## src/rtl/alu_ctrl_decode_stage.sv

```systemverilog
// alu_ctrl_decode_stage
//   ID-stage decoder producing the 5-bit ALU control code for the EX-stage ALU.
//   A 32-bit MIPS instruction is decoded into ALU op, operand-B select, extended
//   immediate and register fields, then held in one ID/EX register guarded by a
//   valid/ready handshake with flush.
// Ports
//   clk, rst            rising-edge clock, synchronous active-high reset
//   flush               kill held and incoming instruction
//   in_valid/in_ready   upstream handshake (in_ready is combinational)
//   instr               instruction word
//   out_valid/out_ready downstream handshake
//   alu_op              ALU control code (*_CONTROL encoding)
//   alu_src_imm         1: operand B = imm_ext, 0: operand B = rt register
//   imm_ext             sign- or zero-extended immediate
//   rs, rt, rd          register fields, rd is the write-back destination
//   reg_write           instruction writes the register file
//   illegal             held instruction is unsupported
//   ill_count           saturating count of accepted illegal instructions
module alu_ctrl_decode_stage #(
  parameter int ILL_CNT_W = 8
) (
  input  logic                 clk,
  input  logic                 rst,
  input  logic                 flush,
  input  logic                 in_valid,
  output logic                 in_ready,
  input  logic [31:0]          instr,
  output logic                 out_valid,
  input  logic                 out_ready,
  output logic [4:0]           alu_op,
  output logic                 alu_src_imm,
  output logic [31:0]          imm_ext,
  output logic [4:0]           rs,
  output logic [4:0]           rt,
  output logic [4:0]           rd,
  output logic                 reg_write,
  output logic                 illegal,
  output logic [ILL_CNT_W-1:0] ill_count
);

  // ALU control encodings shared with the EX-stage ALU
  localparam logic [4:0] AND_CONTROL = 5'b00000;
  localparam logic [4:0] OR_CONTROL  = 5'b00001;
  localparam logic [4:0] XOR_CONTROL = 5'b00010;
  localparam logic [4:0] NOR_CONTROL = 5'b00011;
  localparam logic [4:0] ADD_CONTROL = 5'b10000;
  localparam logic [4:0] SUB_CONTROL = 5'b10010;
  localparam logic [4:0] SLT_CONTROL = 5'b10100;

  localparam logic [ILL_CNT_W-1:0] CNT_MAX = {ILL_CNT_W{1'b1}};

  logic [5:0]  opcode_s;
  logic [5:0]  funct_s;
  logic [4:0]  dec_op_s;
  logic        dec_src_imm_s;
  logic        dec_zext_s;
  logic [4:0]  dec_rd_s;
  logic        dec_wr_s;
  logic        dec_ill_s;
  logic [31:0] dec_imm_s;
  logic        accept_s;

  logic                 out_valid_r;
  logic [4:0]           alu_op_r;
  logic                 alu_src_imm_r;
  logic [31:0]          imm_ext_r;
  logic [4:0]           rs_r;
  logic [4:0]           rt_r;
  logic [4:0]           rd_r;
  logic                 reg_write_r;
  logic                 illegal_r;
  logic [ILL_CNT_W-1:0] ill_count_r;

  assign opcode_s = instr[31:26];
  assign funct_s  = instr[5:0];
  assign dec_imm_s = dec_zext_s ? {16'h0000, instr[15:0]} : {{16{instr[15]}}, instr[15:0]};

  // No skid buffer: a new word is taken only when the register is empty or draining.
  assign in_ready = ~out_valid_r | out_ready;
  assign accept_s = in_valid & in_ready & ~flush;

  // Instruction decode into ALU control, operand select, destination and legality
  always_comb begin
    dec_op_s      = ADD_CONTROL;
    dec_src_imm_s = 1'b0;
    dec_zext_s    = 1'b0;
    dec_rd_s      = instr[20:16];
    dec_wr_s      = 1'b0;
    dec_ill_s     = 1'b0;
    case (opcode_s)
      6'h00: begin
        dec_rd_s = instr[15:11];
        if (instr == 32'h0000_0000) begin
          // all-zero word is the canonical nop: legal, writes nothing
          dec_wr_s = 1'b0;
        end else begin
          dec_wr_s = 1'b1;
          case (funct_s)
            6'h20, 6'h21: dec_op_s = ADD_CONTROL;
            6'h22, 6'h23: dec_op_s = SUB_CONTROL;
            6'h24:        dec_op_s = AND_CONTROL;
            6'h25:        dec_op_s = OR_CONTROL;
            6'h26:        dec_op_s = XOR_CONTROL;
            6'h27:        dec_op_s = NOR_CONTROL;
            6'h2A:        dec_op_s = SLT_CONTROL;
            default: begin
              dec_op_s  = ADD_CONTROL;
              dec_wr_s  = 1'b0;
              dec_ill_s = 1'b1;
            end
          endcase
        end
      end
      6'h08, 6'h09: begin
        dec_src_imm_s = 1'b1;
        dec_wr_s      = 1'b1;
      end
      6'h0A: begin
        dec_op_s      = SLT_CONTROL;
        dec_src_imm_s = 1'b1;
        dec_wr_s      = 1'b1;
      end
      6'h0C: begin
        dec_op_s      = AND_CONTROL;
        dec_src_imm_s = 1'b1;
        dec_zext_s    = 1'b1;
        dec_wr_s      = 1'b1;
      end
      6'h0D: begin
        dec_op_s      = OR_CONTROL;
        dec_src_imm_s = 1'b1;
        dec_zext_s    = 1'b1;
        dec_wr_s      = 1'b1;
      end
      6'h0E: begin
        dec_op_s      = XOR_CONTROL;
        dec_src_imm_s = 1'b1;
        dec_zext_s    = 1'b1;
        dec_wr_s      = 1'b1;
      end
      6'h23: begin
        dec_src_imm_s = 1'b1;
        dec_wr_s      = 1'b1;
      end
      6'h2B: begin
        dec_src_imm_s = 1'b1;
      end
      6'h04, 6'h05: begin
        // branches compare rs against rt
        dec_op_s = SUB_CONTROL;
      end
      default: begin
        dec_ill_s = 1'b1;
      end
    endcase
  end

  // ID/EX register: reset, flush, accept, drain or hold
  always_ff @(posedge clk) begin
    if (rst) begin
      out_valid_r   <= 1'b0;
      alu_op_r      <= ADD_CONTROL;
      alu_src_imm_r <= 1'b0;
      imm_ext_r     <= 32'h0000_0000;
      rs_r          <= 5'd0;
      rt_r          <= 5'd0;
      rd_r          <= 5'd0;
      reg_write_r   <= 1'b0;
      illegal_r     <= 1'b0;
      ill_count_r   <= {ILL_CNT_W{1'b0}};
    end else if (flush) begin
      out_valid_r <= 1'b0;
    end else if (accept_s) begin
      out_valid_r   <= 1'b1;
      alu_op_r      <= dec_op_s;
      alu_src_imm_r <= dec_src_imm_s;
      imm_ext_r     <= dec_imm_s;
      rs_r          <= instr[25:21];
      rt_r          <= instr[20:16];
      rd_r          <= dec_rd_s;
      reg_write_r   <= dec_wr_s;
      illegal_r     <= dec_ill_s;
      if (dec_ill_s && (ill_count_r != CNT_MAX)) begin
        ill_count_r <= ill_count_r + {{(ILL_CNT_W-1){1'b0}}, 1'b1};
      end else begin
        ill_count_r <= ill_count_r;
      end
    end else if (out_ready) begin
      // drained: data fields keep their last value
      out_valid_r <= 1'b0;
    end else begin
      out_valid_r <= out_valid_r;
    end
  end

  assign out_valid   = out_valid_r;
  assign alu_op      = alu_op_r;
  assign alu_src_imm = alu_src_imm_r;
  assign imm_ext     = imm_ext_r;
  assign rs          = rs_r;
  assign rt          = rt_r;
  assign rd          = rd_r;
  assign reg_write   = reg_write_r;
  assign illegal     = illegal_r;
  assign ill_count   = ill_count_r;

endmodule

```

## config.mk

```make
export PLATFORM = asap7
export DESIGN_NAME = alu_ctrl_decode_stage
export DESIGN_NICKNAME = d
export VERILOG_FILES = /design/src/rtl/alu_ctrl_decode_stage.sv
export SDC_FILE = /design/constraint.sdc
export NUM_CORES = 1
export LEC_CHECK = 0
export BUFFER_PORTS_ARGS = -buffer_cell BUFx2_ASAP7_75t_R
export CAP_MARGIN = 20
export CORE_MARGIN = 0.5
export CORE_UTILIZATION = 47
export CORNER = BC
export CTS_BUF_LIST = BUFx8_ASAP7_75t_R
export DETAILED_ROUTE_END_ITERATION = 8
export PLACE_DENSITY_LB_ADDON = 0.08
export SLEW_MARGIN = 0
export SYNTH_ARGS = -nofsm -noshare
export SYNTH_HDL_FRONTEND = slang
export SYNTH_SLANG_ARGS = --single-unit
```

## constraint.sdc

```tcl
# times in ps, capacitances in fF
create_clock -name clk -period 190 [get_ports clk]
set_input_delay 38 -clock clk [delete_from_list [all_inputs] [get_ports clk]]
set_output_delay 38 -clock clk [all_outputs]
set_load 2 [all_outputs]
```

After elaboration in Yosys (flattened, before gate mapping) --
Index checks and enable logic that the tools add are counted.
Storage, ports and cells: bits of input ports 37, word-level logic and storage cells 65, flip-flop bits (word level) 64, output and inout port bits 65
Operators by class: bitwise operators 5, reductions and logical operators 14, $add $sub $neg 1, eq/ne operators 20, muxes and demuxes 15
Operators by type and width (count):
- $eq 6x6->1 const B | 11
- $pmux 5 s6 | 2
- $eq 6x4->1 const B | 6
- $logic_not 32->1 | 1
- $mux 32 | 1
- $eq 6x3->1 const B | 2
- $mux 5 | 2
- $reduce_or 10->1 | 1
- $reduce_or 9->1 | 1
- $add 8x1->8 const B | 1
- $mux 1 | 8
- $ne 8x8->1 const B | 1
- $reduce_or 8->1 | 1
- $reduce_or 7->1 | 1
- $logic_not 6->1 | 1
- $reduce_or 2->1 | 3
- $pmux 1 s2 | 2
- $reduce_and 3->1 | 1
- $reduce_or 3->1 | 1
- $and 1x1->1 | 2
- $not 1->1 | 2
- $reduce_and 2->1 | 1
- $reduce_bool 2->1 | 1
- $logic_and 1x1->1 | 1
- $or 1x1->1 | 1

Depth between registers and ports, before layout --
word-level depth 7, depth in mapped cells 7

Least setup slack after synthesis --
Ideal clock, no wire load.
path type input port to flip-flop, start point input instr[4], end point register ill_count_r[1], in the netlist ill_count[1], arrival 193.9 ps, setup time 10.1 ps, data required time 179.9 ps, path slack -14.0 ps, stages 7, buffers on the path 1, cells stage by stage OR4x1 -> OR5x1 -> OR3x1 -> AOI22x1 -> BUFx6f -> OAI21x1 -> OA211x2
On the way: word-level cells in the longest chain between the ends 7, elaborated cells between the ends (all ways) 16, those cells by class eq/ne (9); mux (3); reduce/logical (4)
Ends and longest elaborated chain:
- from (decl) | line 27 | input logic [31:0] instr,
- $eq 6x6->1 | line 98 | case (funct_s)
- $reduce_or 9->1 (no source line)
- $mux 1 | line 98
- $mux 1 (*) | line 93 | if (instr == 32'h0000_0000) begin
- $pmux 1 s2 (*) | line 90 | case (opcode_s)
- $logic_and 1x1->1 (*) | line 183 | if (dec_ill_s && (ill_count_r != CNT_MAX)) begin
- $reduce_and 3->1 (no source line) (*)
- to (signal assigned) | line 170 | ill_count_r <= {ILL_CNT_W{1'b0}};
- to (signal assigned) | line 184 | ill_count_r <= ill_count_r + {{(ILL_CNT_W-1){1'b0}}, 1'b1};
- to (signal assigned) | line 186 | ill_count_r <= ill_count_r;
- to (decl) | line 72 | logic [ILL_CNT_W-1:0] ill_count_r;
Every way passes the cells marked *; elsewhere a longest branch is shown, timed or not. A chain may end at the register's enable or synchronous reset.

Worst setup path after layout --
start point register ill_count_r[4], in the netlist ill_count[4], end point register ill_count_r[3], in the netlist ill_count[3]
On the way: word-level cells in the longest chain between the ends 3
Ends and longest elaborated chain (line):
- $ne 8x8->1 | 183
- $logic_and 1x1->1 | 183
- $reduce_and 3->1 (no source line)
Every way passes these cells.

==> flow_metrics.env <==
export IMPL_status="complete, no violations"
export IMPL_skew_ps=2.46
export IMPL_ys_seq_area_share_pct=39.7
export IMPL_worst_slack_ps=16.5
export IMPL_grt_ovfl_total=0
export IMPL_slew_limit_headroom_pct=80.3
export IMPL_nets=451
export IMPL_grt_max_degree=38
export IMPL_clock_fmax_mhz=5770
export IMPL_cellLeakagePower_nw=31.0
export IMPL_io_pins=102
export IMPL_crit_path_cell_trace="OR5x1, NOR2x1, AND2x2, OR4x1, OR4x1, NAND2x1"
export IMPL_place_congestion=0.538
export IMPL_die_x_um=9.66
export IMPL_grt_setup_unrepaired="false"
export IMPL_crit_family="simple AND/OR/NAND/NOR gates"
export IMPL_synth_nets=337
export IMPL_synthTopCellsByCount="INVx1 (62), DFFHQNx1 (48), OA211x2 (41)"
export IMPL_coreArea_um2=71.9
export IMPL_numCtsBuffers=5
export IMPL_num_vias=2974
export IMPL_path_common_cell="OR4x1"
export IMPL_critPathLaunchType="register"
export IMPL_fin_crit_ps=173
export IMPL_cp_slowest_cell="DFFHQNx1"
export IMPL_cpPeakStageDelay_ps=40
export IMPL_synthMostInstantiatedCell="INVx1"
export IMPL_clockRootBuffer="BUFx8"
export IMPL_drive_gt1_share_pct=54.0
export IMPL_arrival_ps=205
export IMPL_wl_um=767
export IMPL_cts_max_level=2
export IMPL_preCtsSetupSlack_ps=-21.0
export IMPL_utilization_pct=65.0
export IMPL_cp_end_kind="register"
export IMPL_drtIter0Drc=78
export IMPL_synth_area_leaders="DFFHQNx1 (40%), OA211x2 (14%), INVx1 (7.7%)"
export IMPL_crit_required_ps=221
export IMPL_area_delta_synth_final_pct=32.6
export IMPL_p_int_w=0.000652
export IMPL_switching_share_pct=26.4
export IMPL_cts_tree="done"
export IMPL_power_density_nw_per_um2=18900
export IMPL_async_flop_share_pct=0
export IMPL_die_height_um=9.66
export IMPL_synthesis_area_um2=35.3
export IMPL_synthCells=300
export IMPL_path_class="register to register"
export IMPL_syn_area_per_cell_um2=0.118
export IMPL_antenna_cells=0
export IMPL_track_usage_pct=10.3
export IMPL_max_cap_violations=0
export IMPL_p_switching_w=0.000233
export IMPL_drc=0
export IMPL_crit_path_max_fanout=4
export IMPL_cts_buffer_depth=2
export IMPL_crit_cells=6
export IMPL_maxSlewViolCount=0
export IMPL_num_rows=31
export IMPL_sequentialPowerShare_pct=47.1
export IMPL_cts_resized=0
export IMPL_finalInstanceArea_um2=46.7
export IMPL_yosys_area_top_type="DFFHQNx1"
export IMPL_ant_nets=0
export IMPL_p_clk_share_pct=32.2
export IMPL_viasPerCell=6.23
export IMPL_clkTransAtPathRegs_ps=16
export IMPL_wire_per_inst_um=1.61
export IMPL_hold_violations=0
export IMPL_hold_buffers=0
export IMPL_worst_slew_pin_slew_ps=63.1
export IMPL_cts_sinks=48
export IMPL_synth_flop_cell="DFFHQNx1"
export IMPL_ys_ff_latch=48
export IMPL_numPortBuffers=100
export IMPL_initial_core_util_pct=49.1
export IMPL_dieArea_um2=93.3
export IMPL_place_area_um2=45.5
export IMPL_grt_pass1_wl_mm=1.20
export IMPL_holdPathStages=2
export IMPL_cp_num_buf_inv=0
export IMPL_netlist_cell_type_count=26
export IMPL_hold_class="primary input to register"
export IMPL_synth_top_cell_area_share_pct=39.7
export IMPL_fin_crit_sh_pct=91.3
export IMPL_p_comb_share_pct=20.7
export IMPL_ys_warn_count=1
export IMPL_place_hpwl_um=608
export IMPL_fillCellCount=430
export IMPL_finalPower_w=0.000885
export IMPL_worst_hold_slack_ps=17.6
export IMPL_insertion_delay_ps=37
export IMPL_reg2regPathDepth=6
export IMPL_setup_viol=0
export IMPL_peakVddDrop_mv=6.97
export IMPL_postCtsSetupBuffers=0
export IMPL_grt_pass1_vias=2826
export IMPL_first_pass_iters=2
==> layout by cell type (no fill, tap or decap) <==
| master | Yosys | routed |
|---|---|---|
| BUFx2 | 30 | 100 |
| INVx1 | 62 | 62 |
| DFFHQNx1 | 48 | 48 |
| OA211x2 | 41 | 41 |
| BUFx3 | 0 | 35 |
| OR2x2 | 24 | 24 |
| OR4x1 | 14 | 14 |
| NAND2x1 | 13 | 13 |
| NOR2x1 | 10 | 10 |
| OR3x1 | 8 | 8 |
| AO21x1 | 8 | 8 |
| AND2x2 | 7 | 7 |
| OAI21x1 | 7 | 7 |
| AND3x1 | 6 | 6 |
| BUFx8 | 0 | 6 |
| OR5x1 | 5 | 5 |
| OA21x2 | 3 | 3 |
| AND4x1 | 3 | 3 |
| BUFx6f | 1 | 3 |
| AOI211x1 | 2 | 2 |
| AOI22x1 | 1 | 1 |
| OR3x2 | 1 | 1 |
| AOI21x1 | 1 | 1 |
| OR2x4 | 1 | 1 |
| OR4x2 | 1 | 1 |
| AO221x1 | 1 | 1 |
| AOI221x1 | 1 | 1 |
| TIELOx1 | 1 | 1 |
| INVx6 | 0 | 1 |
| INVx2 | 0 | 1 |
==> routing by layer <==
layer	wire length (um)	global-route usage [%]	up-vias
M1	-	-	1211
M2	293	23.3	1505
M3	365	20.6	198
M4	69	2.86	60
M5	38	3.12	0
M6	0	0	0
M7	0	0	-
==> power groups by stage <==
| stage | combinational [W] | clock (W) | sequential, W |
|---|---|---|---|
| 6_report | 0.000183 | 0.000285 | 0.000417 |
| 5_1_grt | 0.000192 | 0.000297 | 0.000417 |
| 4_1_cts | 0.000185 | 0.000287 | 0.000417 |
| 3_5_place_dp | 0.000184 | 0 | 0.000429 |
| 3_3_place_gp | 0.000183 | 0 | 0.000429 |
| 2_1_floorplan | 0.000114 | 0 | 0.000428 |
==> metrics by stage <==
stage | TNS (ps) | cells
3_3_place_gp | -128 | 469
3_5_place_dp | -156 | 469
6_report | 0 | 477
2_1_floorplan | -26.7 | 300
4_1_cts | 0 | 477
5_1_grt | 0 | 477
==> final timing paths <==
| check | from | slack (ps) | end |
|---|---|---|---|
| worst max register to register | ill_count[4]$_SDFFE_PP0P_ | 17 | ill_count[3]$_SDFFE_PP0P_ |
| worst max-delay path | ill_count[4]$_SDFFE_PP0P_ | 17 | ill_count[3]$_SDFFE_PP0P_ |
| worst min register to register | ill_count[7]$_SDFFE_PP0P_ | 40 | ill_count[7]$_SDFFE_PP0P_ |
| worst min-delay path | rst | 18 | ill_count[7]$_SDFFE_PP0P_ |
==> state kept, by name, indices dropped and copies added, names as in the netlist, 4 cells and up <==
register and flops:
rs 5, ill_count 8, imm_ext 17, rd 5, alu_op 4, rt 5
==> layout make-up <==
class | instances | area [um^2] | area share (%)
multi-input combinational | 158 | 16.2 | 34.6
timing repair buffer | 138 | 10.8 | 23.1
sequential | 48 | 14.0 | 29.9
clock buffer | 6 | 1.05 | 2.25
inverter | 62 | 2.71 | 5.80
tie | 1 | 0.0437 | 0.0936
clock inverter | 2 | 0.175 | 0.374
tap | 62 | 1.81 | 3.87
==> kinds of logic after synthesis <==
family          share of synthesized area, %
flops                                   39.7
buf+inv                                 14.3
compound gates                          21.5
other cells                            0.124
simple gates                            24.4
Power figures use the tool's default switching activity.
